This run uses the ASAP7 PDK with modified .lib files. The gates' delay, capacitance and power values were changed, so the results differ from those of the original ASAP7. The other PDK files (.lef, .gds, wire RC) are unchanged.

==> src/rtl/uart_pkg.sv <==
// uart_pkg: UART state encoding, legal parameter ranges and frame-length helper shared by TX and RX.
package uart_pkg;

    typedef enum logic [2:0] {
        IDLE,
        START,
        DATA,
        PARITY,
        STOP
    } uart_state_e;

    localparam int DATA_BITS_MIN = 5;
    localparam int DATA_BITS_MAX = 9;
    localparam int STOP_BITS_MIN = 1;
    localparam int STOP_BITS_MAX = 2;

    function automatic int frame_clocks(input int clk_div, input int data_bits,
                                        input int stop_bits, input bit parity);
        return (1 + data_bits + int'(parity) + stop_bits) * clk_div;
    endfunction

endpackage

==> src/rtl/uart_tx_buffered_if.sv <==
// uart_tx_buffered_if: character load/ready handshake and FIFO occupancy of the buffered UART transmitter.
interface uart_tx_buffered_if #(
    parameter int DATA_BITS  = 7,
    parameter int FIFO_DEPTH = 8
);
    logic                              load;
    logic [DATA_BITS-1:0]              in;
    logic                              ready;
    logic [$clog2(FIFO_DEPTH+1)-1:0]   level;

    modport master (output load, in, input ready, level);
    modport slave  (input load, in, output ready, level);
endinterface

==> src/rtl/sync_fifo.sv <==
// sync_fifo: power-of-two synchronous FIFO with wrap-bit pointers, full/empty flags and occupancy.
module sync_fifo #(
    parameter int WIDTH = 8,
    parameter int DEPTH = 8
) (
    input  logic                           clk,
    input  logic                           rst_n,
    input  logic                           wr_en,
    input  logic [WIDTH-1:0]               wr_data,
    input  logic                           rd_en,
    output logic [WIDTH-1:0]               rd_data,
    output logic                           full,
    output logic                           empty,
    output logic [$clog2(DEPTH+1)-1:0]     level
);
    localparam int AW = $clog2(DEPTH);

    logic [WIDTH-1:0] mem_q [DEPTH];
    logic [AW:0]      wr_ptr_q, wr_ptr_d, rd_ptr_q, rd_ptr_d;
    logic             do_wr, do_rd;

    assign empty   = wr_ptr_q == rd_ptr_q;
    assign full    = wr_ptr_q == {~rd_ptr_q[AW], rd_ptr_q[AW-1:0]};
    assign level   = wr_ptr_q - rd_ptr_q;
    assign rd_data = mem_q[rd_ptr_q[AW-1:0]];

    always_comb begin
        do_wr    = wr_en && !full;
        do_rd    = rd_en && !empty;
        wr_ptr_d = wr_ptr_q + {{AW{1'b0}}, do_wr};
        rd_ptr_d = rd_ptr_q + {{AW{1'b0}}, do_rd};
    end

    always_ff @(posedge clk or negedge rst_n) begin
        if (!rst_n) begin
            wr_ptr_q <= '0;
            rd_ptr_q <= '0;
        end else begin
            wr_ptr_q <= wr_ptr_d;
            rd_ptr_q <= rd_ptr_d;
        end
    end

    always_ff @(posedge clk) begin
        if (do_wr) mem_q[wr_ptr_q[AW-1:0]] <= wr_data;
    end
endmodule

==> src/rtl/uart_tx_buffered.sv <==
// uart_tx_buffered: FIFO-buffered LSB-first UART transmitter; parity bit built only with UART_TX_PARITY_EN.
module uart_tx_buffered
    import uart_pkg::*;
#(
    parameter int CLK_DIV    = 32,
    parameter int DATA_BITS  = 7,
    parameter int STOP_BITS  = 1,
    parameter int FIFO_DEPTH = 8,
    parameter int PARITY_ODD = 0
) (
    input  logic               clk,
    input  logic               rst_n,
    uart_tx_buffered_if.slave  bus,
    output logic               tx,
    output logic               busy
);
    localparam int CW = $clog2(CLK_DIV);

    if (CLK_DIV < 2 || CLK_DIV > 65535 ||
        DATA_BITS < DATA_BITS_MIN || DATA_BITS > DATA_BITS_MAX ||
        STOP_BITS < STOP_BITS_MIN || STOP_BITS > STOP_BITS_MAX ||
        FIFO_DEPTH < 2 || (FIFO_DEPTH & (FIFO_DEPTH - 1)) != 0 ||
        (PARITY_ODD != 0 && PARITY_ODD != 1)) begin : g_bad_param
        $error("uart_tx_buffered: illegal parameter set");
    end

    uart_state_e          state_q, state_d;
    logic [CW-1:0]        baud_q, baud_d;
    logic [3:0]           bit_q, bit_d;
    logic [DATA_BITS-1:0] shift_q, shift_d, head;
    logic                 tx_q, tx_d;
    logic                 empty, full, pop, bit_end;
`ifdef UART_TX_PARITY_EN
    logic                 par_q, par_d;
`endif

    sync_fifo #(
        .WIDTH (DATA_BITS),
        .DEPTH (FIFO_DEPTH)
    ) u_fifo (
        .clk     (clk),
        .rst_n   (rst_n),
        .wr_en   (bus.load),
        .wr_data (bus.in),
        .rd_en   (pop),
        .rd_data (head),
        .full    (full),
        .empty   (empty),
        .level   (bus.level)
    );

    assign bus.ready = !full;
    assign tx        = tx_q;
    assign busy      = state_q != IDLE || !empty;
    assign bit_end   = baud_q == CW'(CLK_DIV - 1);

    always_comb begin
        state_d = state_q;
        baud_d  = (state_q == IDLE || bit_end) ? '0 : baud_q + 1'b1;
        bit_d   = bit_q;
        shift_d = shift_q;
        pop     = 1'b0;
        if (state_q == IDLE) begin
            if (!empty) begin
                state_d = START;
                pop     = 1'b1;
                shift_d = head;
            end
        end else if (bit_end) begin
            case (state_q)
                START: state_d = DATA;
                DATA: begin
                    shift_d = shift_q >> 1;
                    if (bit_q == 4'(DATA_BITS - 1))
`ifdef UART_TX_PARITY_EN
                        state_d = PARITY;
`else
                        state_d = STOP;
`endif
                    else
                        bit_d = bit_q + 1'b1;
                end
`ifdef UART_TX_PARITY_EN
                PARITY: state_d = STOP;
`endif
                STOP: begin
                    // Chain straight into the next start bit so queued frames leave no idle gap
                    if (bit_q != 4'(STOP_BITS - 1)) begin
                        bit_d = bit_q + 1'b1;
                    end else if (!empty) begin
                        state_d = START;
                        pop     = 1'b1;
                        shift_d = head;
                    end else begin
                        state_d = IDLE;
                    end
                end
                default: state_d = IDLE;
            endcase
        end
        if (state_d != state_q) bit_d = '0;
`ifdef UART_TX_PARITY_EN
        par_d = pop ? (^head) ^ 1'(PARITY_ODD) : par_q;
`endif
        // tx is registered from the next-state view so the line never glitches
        tx_d = (state_d == START) ? 1'b0 :
               (state_d == DATA)  ? shift_d[0] :
`ifdef UART_TX_PARITY_EN
               (state_d == PARITY) ? par_d :
`endif
               1'b1;
    end

    always_ff @(posedge clk or negedge rst_n) begin
        if (!rst_n) begin
            state_q <= IDLE;
            baud_q  <= '0;
            bit_q   <= '0;
            shift_q <= '0;
            tx_q    <= 1'b1;
`ifdef UART_TX_PARITY_EN
            par_q   <= 1'b0;
`endif
        end else begin
            state_q <= state_d;
            baud_q  <= baud_d;
            bit_q   <= bit_d;
            shift_q <= shift_d;
            tx_q    <= tx_d;
`ifdef UART_TX_PARITY_EN
            par_q   <= par_d;
`endif
        end
    end
endmodule

==> src/flat_wrapper.sv <==
// flat-port wrapper written by rule: the top's interface ports become plain ports
module uart_tx_buffered_flat import uart_pkg::*;
#(
    parameter int CLK_DIV    = 32,
    parameter int DATA_BITS  = 7,
    parameter int STOP_BITS  = 1,
    parameter int FIFO_DEPTH = 8,
    parameter int PARITY_ODD = 0
)
  (clk, rst_n, tx, busy, bus_load, bus_in, bus_ready, bus_level);
  uart_tx_buffered_if #(.DATA_BITS(DATA_BITS), .FIFO_DEPTH(FIFO_DEPTH)) bus_i ();
  input  logic clk;
  input  logic rst_n;
  output logic tx;
  output logic busy;
  input wire logic [$bits(bus_i.load)-1:0] bus_load;
  input wire logic [$bits(bus_i.in)-1:0] bus_in;
  output wire logic [$bits(bus_i.ready)-1:0] bus_ready;
  output wire logic [$bits(bus_i.level)-1:0] bus_level;
  assign bus_i.load = bus_load;
  assign bus_i.in = bus_in;
  assign bus_ready = bus_i.ready;
  assign bus_level = bus_i.level;
  uart_tx_buffered #(.CLK_DIV(CLK_DIV), .DATA_BITS(DATA_BITS), .STOP_BITS(STOP_BITS), .FIFO_DEPTH(FIFO_DEPTH), .PARITY_ODD(PARITY_ODD)) u_core (.clk(clk), .rst_n(rst_n), .bus(bus_i), .tx(tx), .busy(busy));
endmodule
==> config.mk <==
export PLATFORM = asap7
export DESIGN_NAME = uart_tx_buffered_flat
export DESIGN_NICKNAME = d
export VERILOG_FILES = /design/src/rtl/uart_pkg.sv /design/src/rtl/uart_tx_buffered_if.sv /design/src/rtl/sync_fifo.sv /design/src/rtl/uart_tx_buffered.sv /design/src/flat_wrapper.sv
export SDC_FILE = /design/constraint.sdc
export NUM_CORES = 1
export LEC_CHECK = 0
export BC_NLDM_LIB_FILES = /design/modified/asap7sc7p5t_AO_RVT_FF_nldm_211120.lib /design/modified/asap7sc7p5t_INVBUF_RVT_FF_nldm_220122.lib /design/modified/asap7sc7p5t_OA_RVT_FF_nldm_211120.lib /design/modified/asap7sc7p5t_SIMPLE_RVT_FF_nldm_211120.lib /design/modified/asap7sc7p5t_SEQ_RVT_FF_nldm_220123.lib
export BUFFER_PORTS_ARGS = -buffer_cell BUFx2_ASAP7_75t_R
export CAP_MARGIN = 20
export CORE_ASPECT_RATIO = 2
export CORE_MARGIN = 0.75
export CORE_UTILIZATION = 52
export CORNER = BC
export CTS_BUF_LIST = BUFx4_ASAP7_75t_R BUFx8_ASAP7_75t_R
export CTS_CLUSTER_DIAMETER = 40
export DETAILED_ROUTE_END_ITERATION = 8
export PLACE_DENSITY = 0.71
export SYNTH_ARGS = -nofsm -noshare
export SYNTH_HDL_FRONTEND = slang
export SYNTH_HIERARCHICAL = 1
export SYNTH_MINIMUM_KEEP_SIZE = 0
export SYNTH_SLANG_ARGS = --single-unit
==> constraint.sdc <==
# times in ps, capacitances in fF
create_clock -name clk -period 720 [get_ports clk]
set_input_delay 108 -clock clk [delete_from_list [all_inputs] [get_ports clk]]
set_output_delay 108 -clock clk [all_outputs]
set_load 5 [all_outputs]
==> asap7_excerpts/config.mk <==
# Excerpt of asap7/config.mk
# A value set with ?= is a default, which the design's own settings replace.
export DONT_USE_CELLS          = *x1p*_ASAP7* *xp*_ASAP7*
export DONT_USE_CELLS          += SDF* ICG*
export IO_PLACER_H             ?= M4
export IO_PLACER_V             ?= M5
export MIN_ROUTING_LAYER       ?= M2
export MIN_CLK_ROUTING_LAYER   ?= M4
export MAX_ROUTING_LAYER       ?= M7
==> asap7_excerpts/tech.lef <==
# Excerpt of asap7/lef/asap7_tech_1x_201209.lef
LAYER M1
  TYPE ROUTING ;
  DIRECTION VERTICAL ;
  PITCH 0.036 ;
  WIDTH 0.018 ;
END M1
LAYER M2
  TYPE ROUTING ;
  DIRECTION HORIZONTAL ;
  WIDTH 0.018 ;
  PITCH 0.045 0.036 ;
END M2
LAYER M3
  TYPE ROUTING ;
  DIRECTION VERTICAL ;
  PITCH 0.036 ;
  WIDTH 0.018 ;
END M3
LAYER M4
  TYPE ROUTING ;
  DIRECTION HORIZONTAL ;
  PITCH 0.048 ;
  WIDTH 0.024 ;
END M4
LAYER M5
  TYPE ROUTING ;
  DIRECTION VERTICAL ;
  PITCH 0.048 ;
  WIDTH 0.024 ;
END M5
LAYER M6
  TYPE ROUTING ;
  DIRECTION HORIZONTAL ;
  PITCH 0.064 ;
  WIDTH 0.032 ;
END M6
LAYER M7
  TYPE ROUTING ;
  DIRECTION VERTICAL ;
  PITCH 0.064 ;
  WIDTH 0.032 ;
  TYPE ROUTING ;
  DIRECTION VERTICAL ;
END M7
# Excerpt of asap7/lef/asap7sc7p5t_28_R_1x_220121a.lef
SITE asap7sc7p5t
  CLASS CORE ;
  SIZE 0.054 BY 0.270 ;
END asap7sc7p5t
==> asap7_excerpts/setRC.tcl <==
# Excerpt of asap7/setRC.tcl
# Resistance in kohm and capacitance in fF, per um of wire. Final timing uses extracted values instead.
set_layer_rc -layer M2 -resistance 4.62311E-02 -capacitance 1.84542E-01
set_layer_rc -layer M3 -resistance 3.63251E-02 -capacitance 1.53955E-01
set_layer_rc -layer M4 -resistance 2.03083E-02 -capacitance 1.89434E-01
set_layer_rc -layer M5 -resistance 1.93005E-02 -capacitance 1.71593E-01
set_layer_rc -layer M6 -resistance 1.18619E-02 -capacitance 1.76146E-01
set_layer_rc -layer M7 -resistance 1.25311E-02 -capacitance 1.47030E-01
set_wire_rc -signal -resistance 3.23151E-02 -capacitance 1.73323E-01
set_wire_rc -clock -resistance 5.13971E-02 -capacitance 1.44549E-01
==> asap7_excerpts/modified/cells.lib <==
/* modified .lib (not the original values) */
/* Excerpt of the modified library that the flow read. It holds, for a selection of cell families,
   the type with the most instances after synthesis of run 1. Some cells of the worst setup path
   after synthesis of run 1 are included. Some of that path's arcs have their delay table, with only
   the index points near the path's slews and loads. Where several tables fit an arc's edges, the
   slowest sets its delay; tables that set no delay on this path are left out. Further tables are
   examples, with their first few index points only. All files have the units and conditions of the
   first. Everything else is left out. */
/* /design/modified/asap7sc7p5t_AO_RVT_FF_nldm_211120.lib (modified) */
library (asap7sc7p5t_AO_RVT_FF_nldm_211120) {
  delay_model : table_lookup;
  capacitive_load_unit (1,ff);
  leakage_power_unit : "1pW";
  time_unit : "1ps";
  voltage_unit : "1V";
  input_threshold_pct_fall : 50;
  input_threshold_pct_rise : 50;
  nom_voltage : 0.77;
  output_threshold_pct_fall : 50;
  output_threshold_pct_rise : 50;
  slew_lower_threshold_pct_fall : 10;
  slew_lower_threshold_pct_rise : 10;
  slew_upper_threshold_pct_fall : 90;
  slew_upper_threshold_pct_rise : 90;
  lu_table_template (delay_template_7x7_x1) {
    variable_1 : input_net_transition;
    variable_2 : total_output_net_capacitance;
  }
  power_lut_template (power_template_7x7_x1) {
    variable_1 : input_transition_time;
    variable_2 : total_output_net_capacitance;
  }
  cell (AO21x1_ASAP7_75t_R) {
    area : 0.08748;
    leakage_power () {
      value : 112.361;
    }
    pin (Y) {
      direction : output;
      function : "(A1 * A2) + (B)";
      timing () {
        related_pin : "A1";
        timing_sense : positive_unate;
        timing_type : combinational;
        cell_rise (delay_template_7x7_x1) {
          index_1 ("5, 10, 20");
          index_2 ("0.72, 1.44, 2.88");
          values ( \
            "12.5516, 14.8671, 19.0145", \
            "13.4453, 15.7646, 19.9065", \
            "14.925, 17.2868, 21.4727" \
          );
        }
      }
      internal_power () {
        related_pin : "B";
        when : "(!A1 * !A2)";
        rise_power (power_template_7x7_x1) {
          index_1 ("5, 10, 20");
          index_2 ("0.72, 1.44, 2.88");
          values ( \
            "0.0660184, 0.0691242, 0.0718176", \
            "0.0628485, 0.0654041, 0.0681919", \
            "0.0609924, 0.063309, 0.0662532" \
          );
        }
      }
    }
    pin (A1) {
      direction : input;
      capacitance : 0.415405;
    }
    pin (A2) {
      direction : input;
      capacitance : 0.424896;
    }
    pin (B) {
      direction : input;
      capacitance : 0.42509;
    }
  }
}
/* /design/modified/asap7sc7p5t_INVBUF_RVT_FF_nldm_220122.lib (modified) */
library (asap7sc7p5t_INVBUF_RVT_FF_nldm_211120) {
  lu_table_template (delay_template_7x7_x1) {
    variable_1 : input_net_transition;
    variable_2 : total_output_net_capacitance;
  }
  cell (BUFx2_ASAP7_75t_R) {
    area : 0.0729;
    leakage_power () {
      value : 177.436;
    }
    pin (Y) {
      direction : output;
      function : "A";
      timing () {
        related_pin : "A";
        timing_sense : positive_unate;
        timing_type : combinational;
        cell_fall (delay_template_7x7_x1) {
          index_1 ("20, 40");
          index_2 ("5.76, 11.52");
          values ( \
            "24.8933, 31.998", \
            "30.0568, 37.2548" \
          );
        }
      }
    }
    pin (A) {
      direction : input;
      capacitance : 0.490486;
    }
  }
  cell (INVx1_ASAP7_75t_R) {
    area : 0.04374;
    leakage_power () {
      value : 40.7702;
    }
    pin (Y) {
      direction : output;
      function : "!A";
      timing () {
        related_pin : "A";
        timing_sense : negative_unate;
        timing_type : combinational;
        cell_rise (delay_template_7x7_x1) {
          index_1 ("10, 20, 40");
          index_2 ("0.72, 1.44, 2.88");
          values ( \
            "7.86955, 10.4392, 14.98", \
            "10.3367, 13.75, 19.1284", \
            "13.7833, 18.3096, 25.5144" \
          );
        }
        cell_fall (delay_template_7x7_x1) {
          index_1 ("10, 20");
          index_2 ("1.44, 2.88, 5.76");
          values ( \
            "9.44468, 13.5299, 21.3898", \
            "12.0906, 17.0871, 25.2865" \
          );
        }
      }
    }
    pin (A) {
      direction : input;
      capacitance : 0.690553;
    }
  }
}
/* /design/modified/asap7sc7p5t_OA_RVT_FF_nldm_211120.lib (modified) */
library (asap7sc7p5t_OA_RVT_FF_nldm_211120) {
  lu_table_template (delay_template_7x7_x1) {
    variable_1 : input_net_transition;
    variable_2 : total_output_net_capacitance;
  }
  cell (OA211x2_ASAP7_75t_R) {
    area : 0.11664;
    leakage_power () {
      value : 190.075;
    }
    pin (Y) {
      direction : output;
      function : "(A1 * B * C) + (A2 * B * C)";
      timing () {
        related_pin : "A1";
        timing_sense : positive_unate;
        timing_type : combinational;
        cell_rise (delay_template_7x7_x1) {
          index_1 ("5, 10");
          index_2 ("1.44, 2.88");
          values ( \
            "20.5205, 23.5781", \
            "22.0254, 24.9815" \
          );
        }
      }
    }
    pin (A1) {
      direction : input;
      capacitance : 0.557401;
    }
    pin (A2) {
      direction : input;
      capacitance : 0.587532;
    }
    pin (B) {
      direction : input;
      capacitance : 0.450128;
    }
    pin (C) {
      direction : input;
      capacitance : 0.460679;
    }
  }
}
/* /design/modified/asap7sc7p5t_SIMPLE_RVT_FF_nldm_211120.lib (modified) */
library (asap7sc7p5t_SIMPLE_RVT_FF_nldm_250407) {
  lu_table_template (delay_template_7x7) {
    variable_1 : input_net_transition;
    variable_2 : total_output_net_capacitance;
  }
  power_lut_template (power_template_7x7) {
    variable_1 : input_transition_time;
    variable_2 : total_output_net_capacitance;
  }
  cell (AND3x1_ASAP7_75t_R) {
    area : 0.08748;
    cell_leakage_power : 145.73;
    leakage_power () {
      value : 145.73;
    }
    pin (Y) {
      direction : output;
      function : "(A * B * C)";
      timing () {
        related_pin : "A";
        timing_sense : positive_unate;
        timing_type : combinational;
        cell_rise (delay_template_7x7) {
          index_1 ("5, 10, 20");
          index_2 ("0.72, 1.44");
          values ( \
            "14.5913, 16.9628", \
            "15.7546, 18.1128", \
            "18.0604, 20.431" \
          );
        }
      }
      internal_power () {
        related_pin : "C";
        rise_power (power_template_7x7) {
          index_1 ("5, 10, 20");
          index_2 ("0.72, 1.44");
          values ( \
            "0.344019, 0.353361", \
            "0.333875, 0.343116", \
            "0.324463, 0.330509" \
          );
        }
      }
    }
    pin (A) {
      direction : input;
      capacitance : 0.489991;
    }
    pin (B) {
      direction : input;
      capacitance : 0.459335;
    }
    pin (C) {
      direction : input;
      capacitance : 0.484063;
    }
  }
  cell (FAx1_ASAP7_75t_R) {
    area : 0.20412;
    cell_leakage_power : 170.153;
    leakage_power () {
      value : 170.153;
    }
    pin (CON) {
      direction : output;
      function : "(!A * !B) + (!A * !CI) + (!B * !CI)";
      timing () {
        related_pin : "A";
        timing_sense : negative_unate;
        timing_type : combinational;
        cell_rise (delay_template_7x7) {
          index_1 ("5, 10");
          index_2 ("0.72, 1.44, 2.88");
          values ( \
            "12.0796, 15.3304, 21.7603", \
            "13.2443, 16.506, 22.955" \
          );
        }
      }
    }
    pin (SN) {
      direction : output;
      function : "(A * B * !CI) + (A * !B * CI) + (!A * B * CI) + (!A * !B * !CI)";
    }
    pin (A) {
      direction : input;
      capacitance : 1.73679;
    }
    pin (B) {
      direction : input;
      capacitance : 1.90568;
    }
    pin (CI) {
      direction : input;
      capacitance : 1.4036;
    }
  }
  cell (NAND2x1_ASAP7_75t_R) {
    area : 0.08748;
    cell_leakage_power : 105.883;
    leakage_power () {
      value : 105.883;
    }
    pin (Y) {
      direction : output;
      function : "(!A) + (!B)";
      timing () {
        related_pin : "A";
        timing_sense : negative_unate;
        timing_type : combinational;
        cell_rise (delay_template_7x7) {
          index_1 ("5, 10");
          index_2 ("0.72, 1.44, 2.88");
          values ( \
            "6.4366, 8.09848, 11.3289", \
            "7.797, 9.46881, 12.7212" \
          );
        }
      }
    }
    pin (A) {
      direction : input;
      capacitance : 1.02503;
    }
    pin (B) {
      direction : input;
      capacitance : 1.02652;
    }
  }
  cell (NOR2x1_ASAP7_75t_R) {
    area : 0.08748;
    cell_leakage_power : 58.7173;
    leakage_power () {
      value : 58.7173;
    }
    pin (Y) {
      direction : output;
      function : "(!A * !B)";
      timing () {
        related_pin : "A";
        timing_sense : negative_unate;
        timing_type : combinational;
        cell_rise (delay_template_7x7) {
          index_1 ("5, 10");
          index_2 ("0.72, 1.44, 2.88");
          values ( \
            "4.87375, 6.23068, 8.88466", \
            "5.74918, 7.14942, 9.81667" \
          );
        }
      }
    }
    pin (A) {
      direction : input;
      capacitance : 0.795291;
    }
    pin (B) {
      direction : input;
      capacitance : 0.806059;
    }
  }
  cell (OR3x1_ASAP7_75t_R) {
    area : 0.08748;
    cell_leakage_power : 108.482;
    leakage_power () {
      value : 108.482;
    }
    pin (Y) {
      direction : output;
      function : "(A) + (B) + (C)";
      timing () {
        related_pin : "A";
        timing_sense : positive_unate;
        timing_type : combinational;
        cell_fall (delay_template_7x7) {
          index_1 ("5, 10, 20");
          index_2 ("2.88, 5.76");
          values ( \
            "25.8093, 33.4907", \
            "27.0868, 34.7727", \
            "30.0472, 37.7363" \
          );
        }
      }
    }
    pin (A) {
      direction : input;
      capacitance : 0.53603;
    }
    pin (B) {
      direction : input;
      capacitance : 0.502813;
    }
    pin (C) {
      direction : input;
      capacitance : 0.52994;
    }
  }
  cell (OR4x1_ASAP7_75t_R) {
    area : 0.10206;
    pin (Y) {
      direction : output;
      function : "(A) + (B) + (C) + (D)";
      timing () {
        related_pin : "B";
        timing_sense : positive_unate;
        timing_type : combinational;
        cell_fall (delay_template_7x7) {
          index_1 ("5, 10");
          index_2 ("1.44, 2.88, 5.76");
          values ( \
            "27.6854, 32.5753, 40.8078", \
            "28.6638, 33.5528, 41.7896" \
          );
        }
      }
    }
    pin (A) {
      direction : input;
      capacitance : 0.538683;
    }
    pin (B) {
      direction : input;
      capacitance : 0.503189;
    }
    pin (C) {
      direction : input;
      capacitance : 0.502114;
    }
    pin (D) {
      direction : input;
      capacitance : 0.516963;
    }
  }
  cell (TIEHIx1_ASAP7_75t_R) {
    area : 0.04374;
    cell_leakage_power : 1.86807;
    leakage_power () {
      value : 1.86807;
    }
    pin (H) {
      direction : output;
      function : "1";
    }
  }
  cell (XNOR2x2_ASAP7_75t_R) {
    area : 0.16038;
    cell_leakage_power : 236.178;
    leakage_power () {
      value : 236.178;
    }
    pin (Y) {
      direction : output;
      function : "(A * B) + (!A * !B)";
    }
    pin (A) {
      direction : input;
      capacitance : 0.898259;
    }
    pin (B) {
      direction : input;
      capacitance : 0.841902;
    }
  }
  cell (XOR2x2_ASAP7_75t_R) {
    area : 0.16038;
    pin (Y) {
      direction : output;
      function : "(A * !B) + (!A * B)";
      timing () {
        related_pin : "A";
        timing_sense : positive_unate;
        timing_type : combinational;
        when : "!B";
        cell_fall (delay_template_7x7) {
          index_1 ("10, 20");
          index_2 ("1.44, 2.88, 5.76");
          values ( \
            "21.2988, 24.003, 28.45", \
            "24.6442, 27.3341, 31.778" \
          );
        }
      }
    }
    pin (A) {
      direction : input;
      capacitance : 0.826536;
    }
    pin (B) {
      direction : input;
      capacitance : 0.897844;
    }
  }
}
/* /design/modified/asap7sc7p5t_SEQ_RVT_FF_nldm_220123.lib (modified) */
library (asap7sc7p5t_SEQ_RVT_FF_nldm_220123) {
  lu_table_template (delay_template_7x7) {
    variable_1 : input_net_transition;
    variable_2 : total_output_net_capacitance;
  }
  power_lut_template (passive_power_template_7x1) {
    variable_1 : input_transition_time;
  }
  cell (DFFASRHQNx1_ASAP7_75t_R) {
    area : 0.37908;
    pin (QN) {
      direction : output;
      function : "IQN";
      timing () {
        related_pin : "CLK";
        timing_sense : non_unate;
        timing_type : rising_edge;
        cell_fall (delay_template_7x7) {
          index_1 ("5, 10");
          index_2 ("0.72, 1.44, 2.88, 5.76");
          values ( \
            "42.0008, 46.5068, 53.7701, 64.8484", \
            "43.7628, 48.2746, 55.5387, 66.6136" \
          );
        }
      }
    }
    pin (CLK) {
      direction : input;
      capacitance : 0.392459;
    }
    pin (D) {
      direction : input;
      capacitance : 0.486275;
    }
    pin (RESETN) {
      direction : input;
      capacitance : 0.626269;
    }
    pin (SETN) {
      direction : input;
      capacitance : 0.908279;
    }
    ff (IQN,IQNN) {
      clear : "!SETN";
      clocked_on : "CLK";
      next_state : "!D";
      preset : "!RESETN";
    }
  }
  cell (DFFHQNx1_ASAP7_75t_R) {
    area : 0.2916;
    leakage_power () {
      value : 183.852;
    }
    pin (QN) {
      direction : output;
      function : "IQN";
    }
    pin (CLK) {
      direction : input;
      capacitance : 0.407168;
      internal_power () {
        when : "(!D * !QN)";
        fall_power (passive_power_template_7x1) {
          index_1 ("5, 10, 20");
          values ( \
            "0.423364, 0.419947, 0.416905" \
          );
        }
      }
    }
    pin (D) {
      direction : input;
      capacitance : 0.484653;
    }
    ff (IQN,IQNN) {
      clocked_on : "CLK";
      next_state : "!D";
    }
  }
}
(results with the modified .lib)
* Use of the excerpt's cells after synthesis of run 1
** Instances and area
- INVx1 :: count 79, area of all instances 3.455 um^2
- AO21x1 :: count 73, area of all instances 6.386 um^2
- AND3x1 :: count 63, area of all instances 5.511 um^2
- BUFx2 :: count 61, area of all instances 4.447 um^2
- DFFHQNx1 :: count 56, area of all instances 16.330 um^2
- NAND2x1 :: count 39, area of all instances 3.412 um^2
- DFFASRHQNx1 :: count 28, area of all instances 10.614 um^2
- OA211x2 :: count 21, area of all instances 2.449 um^2
- NOR2x1 :: count 14, area of all instances 1.225 um^2
- OR3x1 :: count 10, area of all instances 0.875 um^2
- XNOR2x2 :: count 9, area of all instances 1.443 um^2
- XOR2x2 :: count 7, area of all instances 1.123 um^2
- OR4x1 :: count 4, area of all instances 0.408 um^2
- FAx1 :: count 2, area of all instances 0.408 um^2
- TIEHIx1 :: count 2, area of all instances 0.087 um^2
- other types (22) :: count 94, area of all instances 10.323 um^2
- total :: count 562, area of all instances 68.497 um^2

* Cell delays on the worst setup path before layout of run 1
No wires, ideal clock.
** Start of the path
- Path kind :: register -> output
- Launch clock arrival :: 0.0 ps
** Arcs
- DFFASRHQNx1 :: arc CLK to QN, edges rise to fall, input slew 0.0 ps, fanout 2, load capacitance 2.40 fF, cell delay 49.6 ps, arrival at the output 49.6 ps
- BUFx2 :: arc A to Y, edges fall to fall, input slew 27.9 ps, fanout 9, load capacitance 5.87 fF, cell delay 27.1 ps, arrival at the output 76.6 ps
- XOR2x2 :: arc A to Y, edges fall to fall, input slew 18.5 ps, fanout 2, load capacitance 1.01 fF, cell delay 23.3 ps, arrival at the output 100.0 ps
- OR4x1 :: arc B to Y, edges fall to fall, input slew 8.5 ps, fanout 5, load capacitance 3.18 fF, cell delay 34.1 ps, arrival at the output 134.1 ps
- INVx1 :: arc A to Y, edges fall to rise, input slew 23.3 ps, fanout 3, load capacitance 1.52 fF, cell delay 14.8 ps, arrival at the output 148.9 ps
- INVx1 :: arc A to Y, edges rise to fall, input slew 18.0 ps, fanout 4, load capacitance 1.66 fF, cell delay 12.3 ps, arrival at the output 161.2 ps
- OR3x1 :: arc A to Y, edges fall to fall, input slew 15.0 ps, fanout 1, load capacitance 5.00 fF, cell delay 34.2 ps, arrival at the output 195.4 ps
** At the end point
- Arrival time :: 195.4 ps
- Data required time :: 612.0 ps
- Setup slack :: 416.6 ps

(results with the modified .lib)
==> flow_metrics.py, run 1 <==
metrics = {
    "sta": {
        "post-route-period-util": 0.648,
        "slew_headroom": 0.403,
        "skew_ps": 3.35,
        "worst_slack_ps": 254,
        "tightestPinTransition_ps": 191,
        "finalHoldViolCount": 0,
        "max_freq_mhz": 2140,
        "slew_violations": 0,
        "worst_hold_slack_ps": 49.7,
        "finalSetupViolCount": 0,
        "setup_tns_ps": 0,
        "rsz0062_at_grt": "false",
        "post-route-min-period_ps": 466,
    },
    "critical_path": {
        "critical_path.slowest_cell": "DFFASRHQNx1",
        "cp_common_cell": "FAx1",
        "crit_fanout": 31,
        "path_cells": "INVx1 -> AND2x2 -> FAx1 -> FAx1 -> XNOR2x2 -> BUFx2",
        "start_kind": "register",
        "cp.required_ps": 612,
        "critical_path_class": "register to output port",
        "endpoint_kind": "output port",
        "critPathMaxStageDelay_ps": 127,
        "rrSetupSlack_ps": 351,
        "cp.arrival_ps": 358,
    },
    "clocking": {
        "cts_made_buffers": 9,
        "clk_latency_ps": 48,
        "post_cts_resized": 0,
        "cts_tree": "built",
        "clock-root-buffer": "BUFx4",
        "cts.clk_slew.worst_paths_ps": 18,
        "cts_max_level": 3,
        "cts_setup_buffers": 0,
        "clock-sinks": 84,
        "clock_path_buffers": 2,
        "postCtsHoldBufs": 0,
    },
    "routing": {
        "m3_length_um": 716,
        "wl_m2_um": 418,
        "wl_per_cell_um": 1.86,
        "vias_per_cell": 6.55,
        "ant_nets": 0,
        "dr_wl_m4_um": 51,
        "drc": 0,
        "dr_total_vias": 4241,
        "first_pass_iters": 4,
        "wl_um": 1200,
        "drt_iter0_drc": 101,
    },
    "grt": {
        "grt_first_pass_wirelength_um": 1920,
        "grt_max_degree": 69,
        "track_usage": 0.0896,
        "grt_pass1_vias": 4020,
        "overflow": 0,
    },
    "power_and_ir_drop": {
        "p_per_area_mw_per_mm2": 6780,
        "vdd_drop_max_mv": 1.63,
        "p_leak_nw": 58.1,
    },
    "placement": {
        "place_area_um2": 66.7,
        "post-place-cells": 631,
        "hpwl_um": 897,
        "place_worst_setup_slack_ps": 306,
        "port_buffers": 16,
        "gp_congestion": 0.577,
    },
    "yosys": {
        "yosys-top-cells-area": "DFFHQNx1 (24%), DFFASRHQNx1 (15%), AO21x1 (9.3%)",
        "netlist_instances": 562,
        "yosys.area.top_type": "DFFHQNx1",
        "yosys.area.top_type_share": 0.238,
        "ys_async_sr_fraction": 0.333,
        "yosys_warnings": 34,
        "synth_top_cells_by_count": "INVx1 (79), AO21x1 (73), AND3x1 (63)",
        "yosysMostFrequentCell": "INVx1",
        "avgSynthCellArea_um2": 0.122,
        "synthFlopType": "DFFHQNx1",
        "ys_seq_area_frac": 0.393,
        "synth_area_um2": 68.5,
        "yosys_register_bits": 84,
        "yosysUniqueCellTypes": 37,
    },
    "cells_and_area": {
        "synthToLayoutAreaGrowth_pct": -0.298,
        "fin_cells": 647,
        "final_nets": 536,
        "post-route-cell-area_um2": 68.3,
        "drive_gt1_frac": 0.197,
        "antennaDiodeCount": 0,
    },
    "floorplan": {
        "core-area_um2": 129,
        "die_w_um": 9.62,
        "fp.dieH_um": 17.7,
        "placementRows": 59,
        "dieArea_um2": 170,
        "start_util": 0.531,
        "ioPinCount": 17,
    },
    "status": {
        "status": "finished clean",
    },
    "flow_run": {
        "maxCapViolations": 0,
    },
    "worst_hold_path": {
        "hp-class": "register to register",
    },
}
==> flip-flops by register name, summed over array words and instances (netlist names) <==
signal                  count
u_core/u_fifo/mem_q        56
u_core/shift_q              7
u_core/baud_q               5
u_core/bit_q                4
u_core/u_fifo/rd_ptr_q      4
u_core/u_fifo/wr_ptr_q      4
u_core/state_q              3
u_core/tx                   1
==> routing by layer <==
metal,GRT usage,up-vias,part of all wire
M3,0.215,174,0.59
M7,0,-,0
M5,0.0198,0,0.015
M2,0.173,2358,0.35
M1,-,1692,-
M4,0.0188,17,0.042
M6,0,0,0
==> layout by cell type (no fill, tap or decap), types with 9 or more instances in the layout <==
| master | instances |
|---|---|
| DFFHQNx1 | 56 |
| OA21x2 | 12 |
| AND2x2 | 10 |
| AND3x1 | 63 |
| TIEHIx1 | 28 |
| OA211x2 | 21 |
| AO21x1 | 73 |
| XNOR2x2 | 9 |
| BUFx4 | 11 |
| BUFx2 | 16 |
| NOR2x1 | 14 |
| DFFASRHQNx1 | 28 |
| OR3x1 | 10 |
| NAND2x1 | 39 |
| AND4x1 | 9 |
| INVx1 | 79 |
==> worst paths after layout <==
path,startpoint,to,cells past startpoint
max,u_core/u_fifo/rd_ptr_q[0]$_DFF_PN0_,bus_level[3],6
min,u_core/u_fifo/mem_q[4][2]$_DFFE_PP_,u_core/u_fifo/mem_q[4][2]$_DFFE_PP_,2
max reg2reg,u_core/u_fifo/rd_ptr_q[0]$_DFF_PN0_,u_core/u_fifo/rd_ptr_q[3]$_DFF_PN0_,9
min reg2reg,u_core/u_fifo/mem_q[4][2]$_DFFE_PP_,u_core/u_fifo/mem_q[4][2]$_DFFE_PP_,2
max in group asynchronous,rst_n,u_core/tx$_DFF_PN1_,1
min in group asynchronous,rst_n,u_core/baud_q[4]$_DFF_PN0_,1
==> per-stage QoR <==
stage	total power [W]	utilization
2_1_floorplan	0.000408	-
3_3_place_gp	0.000381	0.517
3_5_place_dp	0.000383	0.517
4_1_cts	0.000463	0.529
5_1_grt	0.000483	0.529
6_report	0.000463	0.529
==> worst max-delay path, delay by kind of cell, from the launching register on <==
kind | cells | cell delay [ps]
flops | 1 | 127
buf+inv | 2 | 90
fa+ha+maj | 2 | 34
simple gates | 1 | 33
xor+xnor | 1 | 25
==> logic make-up (layout without fill, tap and decap cells) <==
group	count (synthesis)	count (layout)	share of synthesized area
other cells	2	28	0.00128
simple gates	156	156	0.206
flops	84	84	0.393
xor+xnor	17	17	0.0400
fa+ha+maj	2	2	0.00596
buf+inv	173	114	0.163
compound gates	128	128	0.189
==> final cells by class <==
| cell class | instances | area (um2) |
|---|---|---|
| flip-flops and latches | 84 | 26.9 |
| repair buffers | 18 | 1.34 |
| tie cells | 28 | 1.22 |
| well taps | 118 | 3.44 |
| fillers | 707 | 60.7 |
| multi-input cells | 303 | 30.3 |
| inverters | 80 | 3.51 |
| clock inverters | 4 | 0.262 |
| clock buffers | 12 | 1.30 |
==> power breakdown <==
part / leakage, nW / switching [W] / internal (W)
registers: 14.4 / 0.0000364 / 0.000153
logic: 41.5 / 0.000108 / 0.0000841
clock network: 2.22 / 0.0000512 / 0.0000302
total: 58.1 / 0.000196 / 0.000267
Power figures use the tool's default switching activity.
==> inputs of run 2 (changes only) <==
--- a/config.mk
+++ b/config.mk
@@ -15,7 +15,7 @@
 export CTS_BUF_LIST = BUFx4_ASAP7_75t_R BUFx8_ASAP7_75t_R
 export CTS_CLUSTER_DIAMETER = 40
 export DETAILED_ROUTE_END_ITERATION = 8
-export PLACE_DENSITY = 0.71
+export PLACE_DENSITY = 0.73
 export SYNTH_ARGS = -nofsm -noshare
 export SYNTH_HDL_FRONTEND = slang
 export SYNTH_HIERARCHICAL = 1
==> constraint.sdc (replaced) <==
# times in ps, capacitances in fF
create_clock -name clk -period 383 [get_ports clk]
set_input_delay 57.45 -clock clk [delete_from_list [all_inputs] [get_ports clk]]
set_output_delay 57.45 -clock clk [all_outputs]
set_load 5 [all_outputs]
(results with the modified .lib)
==> run 2 against run 1 <==
Effect of this change:
- core utilization increased by 0.21 points
- highest routed layer unchanged
- largest power group unchanged
- hold slack got worse by 36 ps
- sequential power increased by 87%
- clock power grew 90%
- non-clock buffer count is 3 higher
- combinational power increased by 89%
- first-iteration DRC count rose by 9.9%
==> flow_metrics.py, run 2 (same netlist as run 1, synthesis figures left out) <==
metrics = {
    "sta": {
        "worst_hold_slack_ps": 13.3,
        "worst_slack_ps": 36.3,
        "setup_tns_ps": 0,
        "finalHoldViolCount": 0,
        "tightestPinTransition_ps": 128,
        "post-route-min-period_ps": 347,
        "skew_ps": 3.73,
        "slew_headroom": 0.599,
        "finalSetupViolCount": 0,
        "rsz0062_at_grt": "false",
        "max_freq_mhz": 2880,
        "slew_violations": 0,
        "post-route-period-util": 0.905,
    },
    "routing": {
        "dr_total_vias": 4220,
        "wl_um": 1210,
        "vias_per_cell": 6.49,
        "drc": 0,
        "first_pass_iters": 3,
        "wl_per_cell_um": 1.86,
        "ant_nets": 0,
        "drt_iter0_drc": 111,
    },
    "grt": {
        "track_usage": 0.0915,
        "grt_max_degree": 68,
        "grt_pass1_vias": 4069,
        "grt_first_pass_wirelength_um": 1960,
        "overflow": 0,
    },
    "status": {
        "status": "finished clean",
    },
    "placement": {
        "hpwl_um": 893,
        "place_worst_setup_slack_ps": 76.3,
        "port_buffers": 16,
        "gp_congestion": 0.560,
    },
    "critical_path": {
        "cp.arrival_ps": 289,
        "start_kind": "register",
        "endpoint_kind": "output port",
        "crit_fanout": 43,
        "r2r_cells": 9,
        "cp.required_ps": 326,
        "critical_path_class": "register to output port",
    },
    "clocking": {
        "post_cts_resized": 0,
        "clock-root-buffer": "BUFx4",
        "cts_made_buffers": 9,
        "postCtsHoldBufs": 0,
        "clock-sinks": 84,
        "clock_path_buffers": 2,
        "cts_setup_buffers": 0,
        "cts_max_level": 3,
        "clk_latency_ps": 48,
        "cts.clk_slew.worst_paths_ps": 18,
        "cts_tree": "built",
    },
    "power_and_ir_drop": {
        "vdd_drop_max_mv": 3.03,
        "power_w": 0.000871,
        "p_leak_nw": 58.9,
        "p_per_area_mw_per_mm2": 12700,
    },
    "flow_run": {
        "maxCapViolations": 0,
    },
    "cells_and_area": {
        "antennaDiodeCount": 0,
        "synthToLayoutAreaGrowth_pct": 0.106,
        "final_common_cell": "INVx1",
        "fillCellCount": 717,
        "largest_register_ffs": 56,
        "layout_common_cells": "INVx1 (79), AO21x1 (73), AND3x1 (63)",
        "final_nets": 539,
        "drive_gt1_frac": 0.201,
        "final_util": 0.531,
    },
    "floorplan": {
        "placementRows": 59,
        "die_w_um": 9.62,
        "start_util": 0.531,
        "ioPinCount": 17,
        "fp.dieH_um": 17.7,
        "dieArea_um2": 170,
        "core-area_um2": 129,
    },
    "worst_hold_path": {
        "hp-class": "input pin to asynchronous set/reset pin",
    },
}
[run 2: changes by cell type in the layout (fill, tap and decap cells not counted), sizes merged]
cell	change
BUF	+2
INV	+1
[run 2: power breakdown]
| group | leakage (nW) | internal (W) | switching [W] |
|---|---|---|---|
| registers | 14.4 | 0.000287 | 0.0000664 |
| logic | 42.4 | 0.000158 | 0.000205 |
| clock network | 2.19 | 0.0000540 | 0.000101 |
[run 2: cell type report]
| class | count | area, um2 | share of cell area |
|---|---|---|---|
| well taps | 118 | 3.44 | 0.0502 |
| repair buffers | 21 | 1.60 | 0.0234 |
| clock buffers | 11 | 1.20 | 0.0174 |
| inverters | 80 | 3.51 | 0.0512 |
| flip-flops and latches | 84 | 26.9 | 0.393 |
| tie cells | 28 | 1.22 | 0.0179 |
| multi-input cells | 303 | 30.3 | 0.441 |
| clock inverters | 5 | 0.379 | 0.00553 |
[run 2: per-stage QoR]
stage,std cells,area [um2]
after detailed placement,634,67.0
after CTS,650,68.6
after global routing,650,68.6
after global placement,634,67.0
after floorplan,588,69.6
final,650,68.6
[run 2: worst paths after layout]
| check | start | endpoint | slack (ps) |
|---|---|---|---|
| max reg2reg | u_core/u_fifo/wr_ptr_q[1]$_DFF_PN0_ | u_core/u_fifo/rd_ptr_q[3]$_DFF_PN0_ | 71 |
| max | u_core/u_fifo/rd_ptr_q[1]$_DFF_PN0_ | bus_level[3] | 36 |
| min reg2reg | u_core/u_fifo/mem_q[4][2]$_DFFE_PP_ | u_core/u_fifo/mem_q[4][2]$_DFFE_PP_ | 50 |
| max in group asynchronous | rst_n | u_core/tx$_DFF_PN1_ | 323 |
| min | rst_n | u_core/baud_q[2]$_DFF_PN0_ | 13 |
| min in group clk | bus_load | u_core/u_fifo/wr_ptr_q[0]$_DFF_PN0_ | 26 |
[run 2: critical path, cell delays in order (launching register included)]
cell         delay (ps)
DFFASRHQNx1          53
BUFx3                41
INVx1                48
FAx1                 23
FAx1                 19
XNOR2x2              29
BUFx2                20
[run 2: routing by layer]
metal / share of wire / wire length [um] / up-vias / GRT usage
M5: 0.014 / 17 / 0 / 0.0210
M4: 0.039 / 47 / 14 / 0.0206
M2: 0.35 / 422 / 2344 / 0.175
M3: 0.60 / 723 / 165 / 0.220
M6: 0 / 0 / 0 / 0
M1: - / - / 1697 / -
M7: 0 / 0 / - / 0
==> inputs of run 3 (changes only) <==
--- a/config.mk
+++ b/config.mk
@@ -15,7 +15,7 @@
 export CTS_BUF_LIST = BUFx4_ASAP7_75t_R BUFx8_ASAP7_75t_R
 export CTS_CLUSTER_DIAMETER = 40
 export DETAILED_ROUTE_END_ITERATION = 8
-export PLACE_DENSITY = 0.73
+export PLACE_DENSITY = 0.71
 export SYNTH_ARGS = -nofsm -noshare
 export SYNTH_HDL_FRONTEND = slang
 export SYNTH_HIERARCHICAL = 1
==> constraint.sdc (replaced) <==
# times in ps, capacitances in fF
create_clock -name clk -period 350 [get_ports clk]
set_input_delay 52.5 -clock clk [delete_from_list [all_inputs] [get_ports clk]]
set_output_delay 52.5 -clock clk [all_outputs]
set_load 5 [all_outputs]
(results with the modified .lib)
==> run 3 against run 2 <==
Effect of this change:
- design area fell by 0.13%
- sequential power rose by 8.8%
- count of clock-buffer cells in the layout down 2
- sequential share of layout area increased by 0.050 points
- critical path depth is 1 higher
- largest cell class unchanged
==> flow_metrics.py, run 3 (same netlist as run 1, synthesis figures left out) <==
metrics = {
    "grt": {
        "grt_pass1_vias": 3994,
        "overflow": 0,
        "track_usage": 0.0919,
        "grt_first_pass_wirelength_um": 1970,
        "grt_max_degree": 68,
    },
    "status": {
        "status": "finished clean",
    },
    "routing": {
        "first_pass_iters": 4,
        "m3_length_um": 724,
        "drt_iter0_drc": 161,
        "vias_per_cell": 6.59,
        "wl_m2_um": 412,
        "top_layer": "M5",
        "dr_total_vias": 4281,
        "wl_um": 1230,
        "drc": 0,
        "dr_wl_m4_um": 63,
        "ant_nets": 0,
        "wl_per_cell_um": 1.88,
    },
    "clocking": {
        "cts.clk_slew.worst_paths_ps": 18,
        "cts_setup_buffers": 0,
        "cts_max_level": 3,
        "clock-root-buffer": "BUFx4",
        "clock_path_buffers": 2,
        "clk_latency_ps": 48,
        "clock-sinks": 84,
        "cts_tree": "built",
        "cts_made_buffers": 9,
    },
    "cells_and_area": {
        "post-route-cell-area_um2": 68.5,
        "antennaDiodeCount": 0,
        "drive_gt1_frac": 0.205,
        "multi_input_area_um2": 30.3,
        "layout_common_cells": "INVx1 (77), AO21x1 (73), AND3x1 (63)",
        "final_common_cell": "INVx1",
        "final_nets": 539,
        "largest_register_ffs": 56,
        "synthToLayoutAreaGrowth_pct": -0.0215,
        "fillCellCount": 711,
        "regArea_um2": 26.9,
    },
    "sta": {
        "worst_hold_slack_ps": 8.72,
        "slew_violations": 0,
        "finalSetupViolCount": 0,
        "setup_tns_ps": 0,
        "slew_headroom": 0.528,
        "skew_ps": 3.09,
        "max_freq_mhz": 3060,
        "rsz0062_at_grt": "false",
        "worst_slack_ps": 23.4,
        "finalHoldViolCount": 0,
        "post-route-min-period_ps": 327,
        "tightestPinTransition_ps": 151,
        "post-route-period-util": 0.933,
    },
    "floorplan": {
        "ioPinCount": 17,
        "core-area_um2": 129,
        "start_util": 0.531,
        "die_w_um": 9.62,
        "dieArea_um2": 170,
        "placementRows": 59,
        "fp.dieH_um": 17.7,
    },
    "critical_path": {
        "endpoint_kind": "output port",
        "crit_fanout": 30,
        "cp.required_ps": 298,
        "critical_path_class": "register to output port",
        "cp.arrival_ps": 274,
        "start_kind": "register",
    },
    "power_and_ir_drop": {
        "vdd_drop_max_mv": 3.14,
        "p_leak_nw": 58.5,
        "p_per_area_mw_per_mm2": 13900,
    },
    "placement": {
        "place_area_um2": 67.0,
        "port_buffers": 16,
        "place_worst_setup_slack_ps": 47.8,
        "hpwl_um": 921,
        "gp_congestion": 0.575,
    },
    "worst_hold_path": {
        "hp-class": "input pin to asynchronous set/reset pin",
    },
    "flow_run": {
        "maxCapViolations": 0,
    },
}
[run 3: per-stage QoR]
step	cells	total power [W]	util
after floorplan	588	0.000840	-
after CTS	650	0.000956	0.531
after global routing	650	0.000997	0.531
final	650	0.000955	0.531
after global placement	634	0.000789	0.519
after detailed placement	634	0.000795	0.519
[run 3: layout make-up]
cell class	instances	share of cell area
timing repair buffer	21	0.0234
sequential	84	0.393
clock buffer	9	0.0134
tap	118	0.0502
tie	28	0.0179
multi-input combinational	303	0.442
inverter	80	0.0517
clock inverter	7	0.00788
[run 3: report_power, final]
| group | total, W | internal, W | leakage, nW | switching [W] |
|---|---|---|---|---|
| combinational | 0.000408 | 0.000175 | 42.3 | 0.000233 |
| sequential | 0.000384 | 0.000314 | 14.4 | 0.0000698 |
| clock | 0.000163 | 0.0000479 | 1.87 | 0.000115 |
[run 3: worst paths after layout]
kind / endpoint / start / slack, ps / cells after the start
max in group asynchronous: u_core/tx$_DFF_PN1_ / rst_n / 294 / 1
worst min-delay path: u_core/u_fifo/wr_ptr_q[1]$_DFF_PN0_ / rst_n / 9 / 1
min in group clk: u_core/u_fifo/wr_ptr_q[0]$_DFF_PN0_ / bus_load / 22 / 3
worst min register to register: u_core/u_fifo/mem_q[4][2]$_DFFE_PP_ / u_core/u_fifo/mem_q[4][2]$_DFFE_PP_ / 49 / 2
worst max-delay path: bus_level[3] / u_core/u_fifo/rd_ptr_q[0]$_DFF_PN0_ / 23 / 7
worst max register to register: u_core/tx$_DFF_PN1_ / u_core/u_fifo/wr_ptr_q[0]$_DFF_PN0_ / 41 / 10
[run 3: worst max-delay path, cell delays in order (launching register included)]
cell and delay, ps:
DFFASRHQNx1 54, BUFx3 36, INVx2 33, AND2x2 19, FAx1 13, FAx1 18
XNOR2x2 29, BUFx2 20
[run 3: repair_timing]
action	CTS	global route
endpoints found under the setup margin	0	2
gates resized for setup	0	2
hold buffers	0	0
[run 3: routing by layer]
metal | track usage | vias to the layer above
M1 | - | 1697
M2 | 0.184 | 2372
M3 | 0.215 | 189
M4 | 0.0166 | 23
M5 | 0.0239 | 0
M6 | 0 | 0
M7 | 0 | -
